[src/rtl/logic_gate_pkg.sv]
// Shared opcode definitions for the logic gate unit and its gate cell.
package logic_gate_pkg;

    // Opcode that selects which gate result drives f_o.
    typedef logic [2:0] opcode_t;

    localparam opcode_t OP_AND  = 3'd0;
    localparam opcode_t OP_OR   = 3'd1;
    localparam opcode_t OP_NOT  = 3'd2;
    localparam opcode_t OP_NAND = 3'd3;
    localparam opcode_t OP_NOR  = 3'd4;
    localparam opcode_t OP_XOR  = 3'd5;
    localparam opcode_t OP_XNOR = 3'd6;
    localparam opcode_t OP_BUF  = 3'd7;

    localparam int unsigned NUM_OPS = 8;

endpackage : logic_gate_pkg

[src/rtl/logic_gate_unit_cell.sv]
// Purely combinational gate cell: the six fixed gate results plus the
// opcode-selected result. Every output bit depends only on the same bit
// of a_i and b_i.
module gate_cell
    import logic_gate_pkg::*;
#(
    parameter int unsigned WIDTH = 1
) (
    input  logic [WIDTH-1:0] a_i,
    input  logic [WIDTH-1:0] b_i,
    input  opcode_t          sel_i,
    output logic [WIDTH-1:0] and_o,
    output logic [WIDTH-1:0] or_o,
    output logic [WIDTH-1:0] not_o,
    output logic [WIDTH-1:0] nand_o,
    output logic [WIDTH-1:0] nor_o,
    output logic [WIDTH-1:0] xor_o,
    output logic [WIDTH-1:0] f_o
);

    // Fixed gate bank; b_i plays no part in NOT.
    always_comb begin
        and_o  = a_i & b_i;
        or_o   = a_i | b_i;
        not_o  = ~a_i;
        nand_o = ~(a_i & b_i);
        nor_o  = ~(a_i | b_i);
        xor_o  = a_i ^ b_i;
    end

    // Opcode mux; the 3-bit opcode space is fully decoded, the default only
    // keeps the block free of latches.
    always_comb begin
        f_o = '0;
        unique case (sel_i)
            OP_AND:  f_o = a_i & b_i;
            OP_OR:   f_o = a_i | b_i;
            OP_NOT:  f_o = ~a_i;
            OP_NAND: f_o = ~(a_i & b_i);
            OP_NOR:  f_o = ~(a_i | b_i);
            OP_XOR:  f_o = a_i ^ b_i;
            OP_XNOR: f_o = ~(a_i ^ b_i);
            OP_BUF:  f_o = a_i;
            default: f_o = '0;
        endcase
    end

endmodule : gate_cell

[src/rtl/logic_gate_unit.sv]
// Registered logic gate unit: a gate cell followed by one valid-qualified
// register stage.
//
// Handshake: valid_i is a pure strobe with no backpressure. When valid_i=1
// at a rising edge, a_i/b_i/sel_i are consumed and every result register is
// updated; valid_o is high for exactly the following cycle. When valid_i=0
// the result registers hold and valid_o=0, so operand values (even unknown
// ones) are ignored. Reset zeroes every output (including not_o, nand_o and
// nor_o) and has priority over valid_i.
module logic_gate_unit
    import logic_gate_pkg::*;
#(
    parameter int unsigned WIDTH = 1
) (
    input  logic             clk_i,
    input  logic             rst_i,
    input  logic             valid_i,
    input  logic [WIDTH-1:0] a_i,
    input  logic [WIDTH-1:0] b_i,
    input  logic [2:0]       sel_i,
    output logic             valid_o,
    output logic [WIDTH-1:0] and_o,
    output logic [WIDTH-1:0] or_o,
    output logic [WIDTH-1:0] not_o,
    output logic [WIDTH-1:0] nand_o,
    output logic [WIDTH-1:0] nor_o,
    output logic [WIDTH-1:0] xor_o,
    output logic [WIDTH-1:0] f_o
);

    logic [WIDTH-1:0] and_d,  and_q;
    logic [WIDTH-1:0] or_d,   or_q;
    logic [WIDTH-1:0] not_d,  not_q;
    logic [WIDTH-1:0] nand_d, nand_q;
    logic [WIDTH-1:0] nor_d,  nor_q;
    logic [WIDTH-1:0] xor_d,  xor_q;
    logic [WIDTH-1:0] f_d,    f_q;
    logic             valid_q;

    gate_cell #(
        .WIDTH (WIDTH)
    ) u_gate_cell (
        .a_i    (a_i),
        .b_i    (b_i),
        .sel_i  (opcode_t'(sel_i)),
        .and_o  (and_d),
        .or_o   (or_d),
        .not_o  (not_d),
        .nand_o (nand_d),
        .nor_o  (nor_d),
        .xor_o  (xor_d),
        .f_o    (f_d)
    );

    // Valid strobe: one-cycle pulse per accepted sample, cleared by reset.
    always_ff @(posedge clk_i) begin
        if (rst_i) begin
            valid_q <= 1'b0;
        end else begin
            valid_q <= valid_i;
        end
    end

    // Result registers: cleared by reset, loaded on valid_i, otherwise held.
    always_ff @(posedge clk_i) begin
        if (rst_i) begin
            and_q  <= '0;
            or_q   <= '0;
            not_q  <= '0;
            nand_q <= '0;
            nor_q  <= '0;
            xor_q  <= '0;
            f_q    <= '0;
        end else if (valid_i) begin
            and_q  <= and_d;
            or_q   <= or_d;
            not_q  <= not_d;
            nand_q <= nand_d;
            nor_q  <= nor_d;
            xor_q  <= xor_d;
            f_q    <= f_d;
        end
    end

    assign valid_o = valid_q;
    assign and_o   = and_q;
    assign or_o    = or_q;
    assign not_o   = not_q;
    assign nand_o  = nand_q;
    assign nor_o   = nor_q;
    assign xor_o   = xor_q;
    assign f_o     = f_q;

endmodule : logic_gate_unit

[config.mk]
export PLATFORM = ihp-sg13g2
export DESIGN_NAME = logic_gate_unit
export DESIGN_NICKNAME = d
export VERILOG_FILES = /design/src/rtl/logic_gate_pkg.sv /design/src/rtl/logic_gate_unit_cell.sv /design/src/rtl/logic_gate_unit.sv
export SDC_FILE = /design/constraint.sdc
export NUM_CORES = 1
export LEC_CHECK = 0
export BUFFER_PORTS_ARGS = -buffer_cell sg13g2_buf_2
export CAP_MARGIN = 20
export CORE_AREA = 20 20 83 86
export CTS_CLUSTER_DIAMETER = 150
export DETAILED_ROUTE_END_ITERATION = 8
export DIE_AREA = 0 0 103 106
export PLACE_DENSITY = 0.4
export RECOVER_POWER = 25
export SLEW_MARGIN = 10
export SYNTH_ARGS = -nofsm -noshare
export SYNTH_HDL_FRONTEND = slang
export SYNTH_HIERARCHICAL = 1
export SYNTH_SLANG_ARGS = --single-unit
[constraint.sdc]
create_clock -name clk_i -period 0.8 [get_ports clk_i]
set_input_delay 0.04 -clock clk_i [delete_from_list [all_inputs] [get_ports clk_i]]
set_output_delay 0.04 -clock clk_i [all_outputs]
set_load 0.02 [all_outputs]
* After elaboration in Yosys (flattened, before gate mapping)
Cells that the tools add are included.
Operators by class: add/subtract/negate cells 0, multiply operators 0, div/mod/pow operators 0, order comparisons 0, equality and inequality tests 7, shift operators 0, muxes and demuxes 1, bitwise logic cells 7, reductions and logical operators 1
Operators with widths (count):
- $eq 3x3->1 const B | 4
- $pmux 1 s8 | 1
- $eq 3x2->1 const B | 2
- $not 1->1 | 4
- $eq 3x1->1 const B | 1
- $logic_not 3->1 | 1
- $and 1x1->1 | 1
- $or 1x1->1 | 1
- $xor 1x1->1 | 1
Word-level totals: flip-flop bits (word level) 8, latch bits 0, memory bits (writable) 0, memory bits (read-only) 0, input port bits 8, output and inout port bits 8, logic and storage cells 24, memories 0

* Logic depth before layout (Yosys ltp)
Gate-level depths: netlist (run 1).
depth after elaboration 3, depth in mapped cells 6, gate-level depth less buffers 6

* Modules after synthesis
Netlist (run 1), hierarchy kept.
By module, submodules not included:
- logic_gate_unit | instances 1, cells an instance 32, area each 609.6 um2, sequential area each 391.9 um2
- gate_cell | instances 1, cells an instance 16, area each 147.0 um2, sequential area each 0.0 um2

* Worst setup path before layout (run 1)
OpenSTA, ideal clock, no wires.
path kind input to register, start point in sel_i[1], end point reg f_q (netlist: f_o), setup time 0.123 ns, arrival 0.415 ns, data required time 0.677 ns, setup slack 0.263 ns, stages 6, path buffers 0, path through nor2b_2 > nor3_1 > a221oi_1 > o21ai_1 > nand2_1 > a21oi_1
Between the ends: word-level cells in the longest chain between the ends 2, elaborated cells between the ends (all ways) 9, those cells by class eq/ne (7); mux (1); reduce/logical (1)
RTL lines:
- start: declaration | line logic_gate_unit.sv:20 | input logic [2:0] sel_i,
- $eq 3x3->1, or another cell as far along | line logic_gate_unit_cell.sv:35 | unique case (sel_i)
- $pmux 1 s8 * | line logic_gate_unit_cell.sv:35
- via f_d | line logic_gate_unit.sv:37 | logic [WIDTH-1:0] f_d, f_q;
- end signal: assignment | line logic_gate_unit.sv:73 | f_q <= '0;
- end signal: assignment | line logic_gate_unit.sv:81 | f_q <= f_d;
- end: declaration | line logic_gate_unit.sv:37
The timed path passes the listed nets; every way through them passes the cells marked *. A chain may end at the register's enable or synchronous reset.

* Worst setup path in the final report (run 1)
start point in a_i, end point reg f_q (netlist: f_o)
Between the ends: word-level cells in the longest chain between the ends 3, elaborated cells between the ends (all ways) 8, those cells by class mux (1); bitwise (7)
RTL lines:
- start: declaration | line logic_gate_unit.sv:18 | input logic [WIDTH-1:0] a_i,
- $and 1x1->1
- $not 1->1
- via nand_d | line logic_gate_unit.sv:34 | logic [WIDTH-1:0] nand_d, nand_q;
- $pmux 1 s8 | line logic_gate_unit_cell.sv:35
- via f_d | line logic_gate_unit.sv:37
The timed path passes the listed nets, and every way through them passes these cells.

==> results of run 1 <==
-- layout make-up --
type	instances	area (um^2)	area share, %
tie cells	8	58.1	6.05
repair buffers	17	149	15.5
inverters	4	21.8	2.27
clock buffers	3	27.2	2.84
flip-flops and latches	8	392	40.8
multi-input cells	34	312	32.5
-- worst max-delay path: stages --
cell,delay (ns)
buf_2,0.09
nand2_2,0.07
nor3_1,0.11
a221oi_1,0.05
o21ai_1,0.05
nand2_1,0.07
a21oi_1,0.06
-- logic make-up (layout without fill, tap and decap cells) --
| group | count (synthesis) | in the layout | share of synthesized area [%] |
|---|---|---|---|
| AND/OR/NAND/NOR | 23 | 23 | 26.6 |
| AO/OA/AOI/OAI | 10 | 10 | 12.7 |
| flip-flops | 8 | 8 | 51.8 |
| buffers and inverters | 5 | 24 | 6.00 |
| other | 1 | 8 | 0.959 |
| XOR/XNOR | 1 | 1 | 1.92 |
-- stage by stage --
stage | instance area (um^2) | total power, mW
floorplan | 807 | 0.636
global placement | 934 | 0.678
detailed placement | 934 | 0.679
CTS | 962 | 0.839
global route | 960 | 0.865
finish | 960 | 0.829
-- flip-flops by register name (all words and copies together), names as in the netlist --
signal and count:
valid_o 1, not_o 1, nor_o 1, xor_o 1
and_o 1, f_o 1, or_o 1, nand_o 1
-- power by group through the flow --
stage	Sequential (mW)	Clock [mW]	Combinational (mW)
after CTS	0.569	0.167	0.103
final	0.569	0.160	0.0994
after global routing	0.570	0.183	0.112
after global placement	0.577	0	0.102
after floorplan	0.589	0	0.0475
after detailed placement	0.577	0	0.102
-- metal layers --
layer,vias up,part of all wire (%),track usage [%]
Metal1,205,-,-
Metal2,150,47,4.51
Metal3,4,52,3.75
Metal4,0,0.70,0
Metal5,-,0,0
-- worst min path at each step --
stage,from,to,slack [ns],depth (start not counted)
floorplan,rst_i,and_o,0.09,1
global placement,rst_i,valid_o,0.23,2
detailed placement,rst_i,valid_o,0.23,2
CTS,rst_i,valid_o,0.06,2
global route,rst_i,valid_o,0.06,2
finish,rst_i,xor_o,0.06,2
-- layout by cell type (no fill, tap or decap), drive strengths merged --
cell and count:
a221oi 1, nor3 2, tiehi 8, nand2 8, o21ai 1, or2 1
xor2 1, a21oi 8, buf 20, nor2b 5, inv 4, nand2b 7
dfrbpq 8
==> impl_metrics.yaml, run 1 <==
status:
  status: "complete, no violations"
yosys:
  synthTopCellsByCount: "a21oi_1, dfrbpq_1, nand2_1, nand2b_1"
  synthDistinctLibCells: 15
  ys_top_cells_by_area: "dfrbpq_1, a21oi_1, nand2b_1"
  syn_inst: 48
  synth_top_cell_area_share_pct: 51.8
  synth_area_leader_cell: "dfrbpq_1"
  ys_ff_latch: 8
  syn_area_um2: 757
  ys_seq_area_share_pct: 51.8
  synth-warning-count: 4
  syn_avg_cell_area_um2: 15.8
  synth_flop_cell: "dfrbpq_1"
timing:
  max_slew_margin_pct: 95.2
  final_hold_viol_count: 0
  drv_fanout: 0
  setup_slack_ns: 0.271
  setup_tns_ns: 0
  max_freq_mhz: 1890
  rsz0062_at_grt: "false"
  min_period_ns: 0.529
  finClkSkew_ns: 0
  worst_slew_pin_slew_ns: 0.119
  hold-worst-slack_ns: 0.0604
  finalSetupViolations: 0
  fin_crit_sh_pct: 66.1
  slew_violations: 0
routing:
  metal4_length_um: 10
  routed_wl_um: 1440
  ant_nets: 0
  metal2_length_um: 681
  metal3_length_um: 745
  drc: 0
  vias_per_cell: 4.85
  dr.pass1.iters: 3
  via_count: 359
  wl_per_cell_um: 19.4
  drtIter0Drc: 3
placed_design:
  globalplace.congestion: 0.523
  dp_cells: 71
  io_buffers: 15
  post-place-ws_ns: 0.0926
clock_tree:
  cts_buffer_depth: 2
  post_cts_resized: 0
  cts_tree: "built"
  cts_hold_buf: 0
  cts_sinks: 8
  cts_buffers: 3
  cts-root-buf: "buf_2"
  cts-htree-levels: 1
  postCtsSetupBuffers: 0
  clk_pin_slew_ns: 0.05
  clk_latency_ns: 0.15
die:
  rows: 16
  die_h_um: 106
  io_pins: 16
  dieWidth_um: 103
  coreArea_um2: 3770
  die_area_um2: 10900
  start_util_pct: 20.0
  tapCellCount: 0
power:
  leakagePower_nw: 178
  power_frac_clock_pct: 19.3
  p_per_area_nw_per_um2: 863
  switching_share_pct: 17.6
  power_switching_mw: 0.146
  power_frac_comb_pct: 12.0
  p_seq_share_pct: 68.7
  intPower_mw: 0.683
  vdd_ir_drop_max_mv: 1.82
critical_path:
  timing.critical_path.to: "f_o"
  crit_type: "primary input to register"
  crit_fanout: 7
  ff2ff_setup_slack_ns: 0.36
  worstPathArrival_ns: 0.56
  worst_setup_path_end_kind: "register"
  r2r_cells: 2
  worstPathRequired_ns: 0.83
  r2r_end: "not_o"
  startpoint_type: "primary input"
  crit_start: "a_i"
  regToRegStartpoint: "not_o"
layout:
  fin_cells: 74
  area_growth_pct: 26.9
  finalNetCount: 84
  nFillCells: 272
  final_util_pct: 25.4
  num_antenna_cells: 0
  drive_gt1_share_pct: 25.7
grt:
  antenna_found_initial: 0
  overflow: 0
  grt_max_degree: 9
  grt_pass1_vias: 406
  track_usage_pct: 2.04
  grt_pass1_wl_um: 2260
run:
  drv_cap: 0
min_path:
  min_path_type: "primary input to register"
Power figures use the tool's default switching activity.
==> run 2, diff against run 1 <==
- ABC_AREA: default -> 1
- PLACE_DENSITY: 0.4 -> 0.45
==> impl_metrics.yaml, run 2 <==
clock_tree:
  postCtsSetupBuffers: 0
  cts_sinks: 8
  cts-htree-levels: 1
  cts_buffers: 3
  cts-root-buf: "buf_2"
  post_cts_resized: 0
  cts_buffer_depth: 2
  cts_tree: "built"
  clk_latency_ns: 0.15
  clk_pin_slew_ns: 0.05
layout:
  area_growth_pct: 23.2
  finalNetCount: 114
  final_cell_area_um2: 1190
  num_antenna_cells: 0
  layout_commonest_cell: "nand2_1"
  mostFrequentLayoutCells: "nand2_1, inv_1, buf_2"
  drive_gt1_share_pct: 32.7
yosys:
  ys_seq_area_share_pct: 40.7
  synthDistinctLibCells: 14
  synth_flop_cell: "dfrbpq_1"
  synth_area_leader_cell: "dfrbpq_1"
  synth-warning-count: 4
  ys_ff_latch: 8
  synth_top_cell_area_share_pct: 40.7
  synthTopCellsByCount: "nand2_1, inv_1, dfrbpq_1, nand2_2, nor2b_2"
  syn_avg_cell_area_um2: 12.4
  yosys.cell_count.top_type: "nand2_1"
  syn_area_um2: 963
  ys_top_cells_by_area: "dfrbpq_1, nand2_1, inv_1"
  syn_inst: 78
placed_design:
  globalplace.congestion: 0.492
  io_buffers: 15
  post-place-ws_ns: 0.0476
  dp_hpwl_um: 1270
  placed_cell_area_um2: 1150
die:
  io_pins: 16
  die_h_um: 106
  rows: 16
  tapCellCount: 0
  coreArea_um2: 3770
  die_area_um2: 10900
  dieWidth_um: 103
  start_util_pct: 25.5
power:
  power_frac_clock_pct: 17.9
  total_power_mw: 0.889
  power_switching_mw: 0.176
  switching_share_pct: 19.8
  leakagePower_nw: 161
  p_per_area_nw_per_um2: 749
  intPower_mw: 0.713
  vdd_ir_drop_max_mv: 4.09
  power_frac_comb_pct: 17.5
  p_seq_share_pct: 64.6
timing:
  finalSetupViolations: 0
  max_freq_mhz: 1570
  setup_slack_ns: 0.162
  max_slew_margin_pct: 95.5
  hold-worst-slack_ns: 0.121
  final_hold_viol_count: 0
  finClkSkew_ns: 0
  slew_violations: 0
  rsz0062_at_grt: "false"
  drv_fanout: 0
  min_period_ns: 0.638
  worst_slew_pin_slew_ns: 0.114
  fin_crit_sh_pct: 79.8
  setup_tns_ns: 0
routing:
  drtIter0Drc: 16
  metal2_length_um: 745
  drc: 0
  metal4_length_um: 0
  metal3_length_um: 809
  ant_nets: 0
  via_count: 445
  routed_wl_um: 1560
  wl_per_cell_um: 15.0
  dr.pass1.iters: 4
  vias_per_cell: 4.28
critical_path:
  worst_setup_path_end_kind: "register"
  startpoint_type: "primary input"
  worstPathRequired_ns: 0.84
  crit_type: "primary input to register"
  worstPathArrival_ns: 0.68
  crit_fanout: 7
grt:
  track_usage_pct: 2.27
  grt_busiest_layer: "Metal2"
  grt_pass1_vias: 483
  grtUsagemetal4_pct: 0
  use_metal3_pct: 4.08
  overflow: 0
  grt_use_metal2_pct: 5.15
  antenna_found_initial: 0
  grt_max_degree: 9
  grt_pass1_wl_um: 2550
run:
  drv_cap: 0
status:
  status: "complete, no violations"
min_path:
  min_path_type: "primary input to register"
-- run 2: power groups by stage --
stage                     Clock, mW  Combinational [mW]  Sequential (mW)
after floorplan                   0              0.0891            0.597
after global placement            0               0.157            0.581
after detailed placement          0               0.158            0.581
after CTS                     0.169               0.159            0.574
after global routing          0.187               0.175            0.574
final                         0.159               0.155            0.574
-- run 2: final timing paths --
check	startpoint	to	slack, ns	cells after the start
max	rst_i	or_o	0.16	5
min	valid_i	valid_o	0.12	3
max reg2reg	nand_o	nand_o	0.34	3
min reg2reg	and_o	and_o	0.36	3
-- run 2: through the flow --
step | std cells | util [%]
after global placement | 100 | 30.5
after detailed placement | 100 | 30.5
after CTS | 103 | 31.2
final | 104 | 31.4
after floorplan | 85 | -
after global routing | 104 | 31.4
-- run 2: cell families after synthesis --
family                 synth area share [%]
AND/OR/NAND/NOR                        43.7
flip-flops                             40.7
other                                 0.753
buffers and inverters                  13.9
AO/OA/AOI/OAI                         0.942
-- run 2: metal layers --
metal | vias to the layer above | share of wire (%)
Metal4 | 0 | 0
Metal2 | 180 | 48
Metal1 | 265 | -
Metal5 | - | 0
Metal3 | 0 | 52
-- run 2: cell type report --
type                            count  area, um^2
Clock buffer                        3        27.2
Tie cell                            8        58.1
Timing Repair Buffer               16         145
Multi-Input combinational cell     48         430
Fill cell                         285        2590
Inverter                           21         134
Sequential cell                     8         392
-- run 2: what timing repair did --
action	in CTS	in global routing
endpoints found under the setup margin	0	0
hold buffers	0	1
endpoints found under the hold margin	0	1
-- run 2: critical path, cell delays in order --
cell	delay (ns)
dlygate4sd3_1	0.36
buf_1	0.08
inv_2	0.07
nand2_1	0.08
nor2b_2	0.04
==> run 3, diff against run 2 <==
- ABC_AREA: 1 -> 0
- PLACE_DENSITY: 0.45 -> 0.39
==> impl_metrics.yaml, run 3 (synthesized netlist as in run 1, its figures left out) <==
clock_tree:
  cts-htree-levels: 1
  cts_buffers: 3
  post_cts_resized: 0
  cts_hold_buf: 0
  postCtsSetupBuffers: 0
  cts_sinks: 8
  cts_buffer_depth: 2
  cts_tree: "built"
  cts-root-buf: "buf_2"
  clk_pin_slew_ns: 0.05
  clk_latency_ns: 0.15
power:
  p_seq_share_pct: 68.5
  switching_share_pct: 17.9
  leakagePower_nw: 176
  vdd_ir_drop_max_mv: 2.19
  power_frac_comb_pct: 11.9
  power_switching_mw: 0.149
  power_frac_clock_pct: 19.6
  p_per_area_nw_per_um2: 873
  intPower_mw: 0.682
grt:
  grt_pass1_wl_um: 2350
  grt_busiest_layer: "Metal2"
  grt_pass1_vias: 398
  grtUsagemetal4_pct: 0
  use_metal3_pct: 3.85
  antenna_found_initial: 0
  track_usage_pct: 2.06
  grt_use_metal2_pct: 4.46
  overflow: 0
  grt_max_degree: 9
layout:
  drive_gt1_share_pct: 26.0
  finalNetCount: 83
  layout_commonest_cell: "buf_2"
  num_antenna_cells: 0
  area_growth_pct: 25.9
  mostFrequentLayoutCells: "buf_2, a21oi_1, dfrbpq_1, tiehi"
die:
  coreArea_um2: 3770
  rows: 16
  dieWidth_um: 103
  die_area_um2: 10900
  io_pins: 16
  tapCellCount: 0
  start_util_pct: 20.0
  die_h_um: 106
timing:
  hold-worst-slack_ns: 0.0623
  finClkSkew_ns: 0
  min_period_ns: 0.539
  rsz0062_at_grt: "false"
  fin_crit_sh_pct: 67.3
  setup_tns_ns: 0
  worst_slew_pin_slew_ns: 0.132
  drv_fanout: 0
  finalSetupViolations: 0
  max_slew_margin_pct: 94.7
  slew_violations: 0
  max_freq_mhz: 1860
  final_hold_viol_count: 0
routing:
  routed_wl_um: 1430
  via_count: 353
  vias_per_cell: 4.84
  wl_per_cell_um: 19.6
  ant_nets: 0
  dr.pass1.iters: 2
  drtIter0Drc: 4
  drc: 0
critical_path:
  worst_setup_path_end_kind: "register"
  crit_type: "primary input to register"
  r2r_cells: 2
  worstPathRequired_ns: 0.83
  crit_fanout: 7
  worstPathArrival_ns: 0.57
  startpoint_type: "primary input"
  crit_start: "a_i"
  regToRegStartpoint: "nand_o"
  r2r_end: "nand_o"
  ff2ff_setup_slack_ns: 0.35
placed_design:
  globalplace.congestion: 0.529
  io_buffers: 15
status:
  status: "complete, no violations"
min_path:
  min_from: "rst_i"
  min_path_type: "primary input to register"
  holdPathEnd: "nor_o"
  hold_depth: 2
run:
  drv_cap: 0
==> run 3: worst max path at each step <==
| stage | end |
|---|---|
| 6_report | f_o |
| 3_5_place_dp | f_o |
| 2_1_floorplan | f_o |
| 4_1_cts | f_o |
| 5_1_grt | f_o |
| 3_3_place_gp | f_o |
==> run 3: layout make-up <==
type / instances / area, um^2
sequential: 8 / 392
timing repair buffer: 16 / 142
clock buffer: 3 / 27.2
inverter: 4 / 21.8
multi-input combinational: 34 / 312
fill: 283 / 2820
tie: 8 / 58.1
==> run 3: through the flow <==
stage               util, %  std cells  power (mW)  area (um^2)  setup WS, ns
floorplan                 -         55       0.636          807         0.263
global placement       24.6         70       0.679          929         0.113
detailed placement     24.6         70       0.679          929        0.0913
CTS                    25.3         73       0.842          956         0.261
global route           25.2         73       0.866          953         0.207
finish                 25.2         73       0.831          953         0.261
==> run 3: metal layers <==
layer,up-vias,share of wire [%],wire (um)
Metal1,205,-,-
Metal5,-,0,0
Metal3,0,56,797
Metal2,148,44,632
Metal4,0,0,0
==> run 3: critical path, stage by stage <==
cell and delay, ns:
buf_2 0.09, nand2_2 0.07, nor3_1 0.11, a221oi_1 0.06, o21ai_1 0.06, nand2_1 0.07, a21oi_1 0.06
==> run 3: power by group through the flow <==
stage,Clock [mW],Combinational [mW],Sequential [mW]
detailed placement,0,0.102,0.577
finish,0.163,0.0992,0.569
global placement,0,0.102,0.577
CTS,0.170,0.102,0.569
floorplan,0,0.0475,0.589
global route,0.185,0.112,0.569
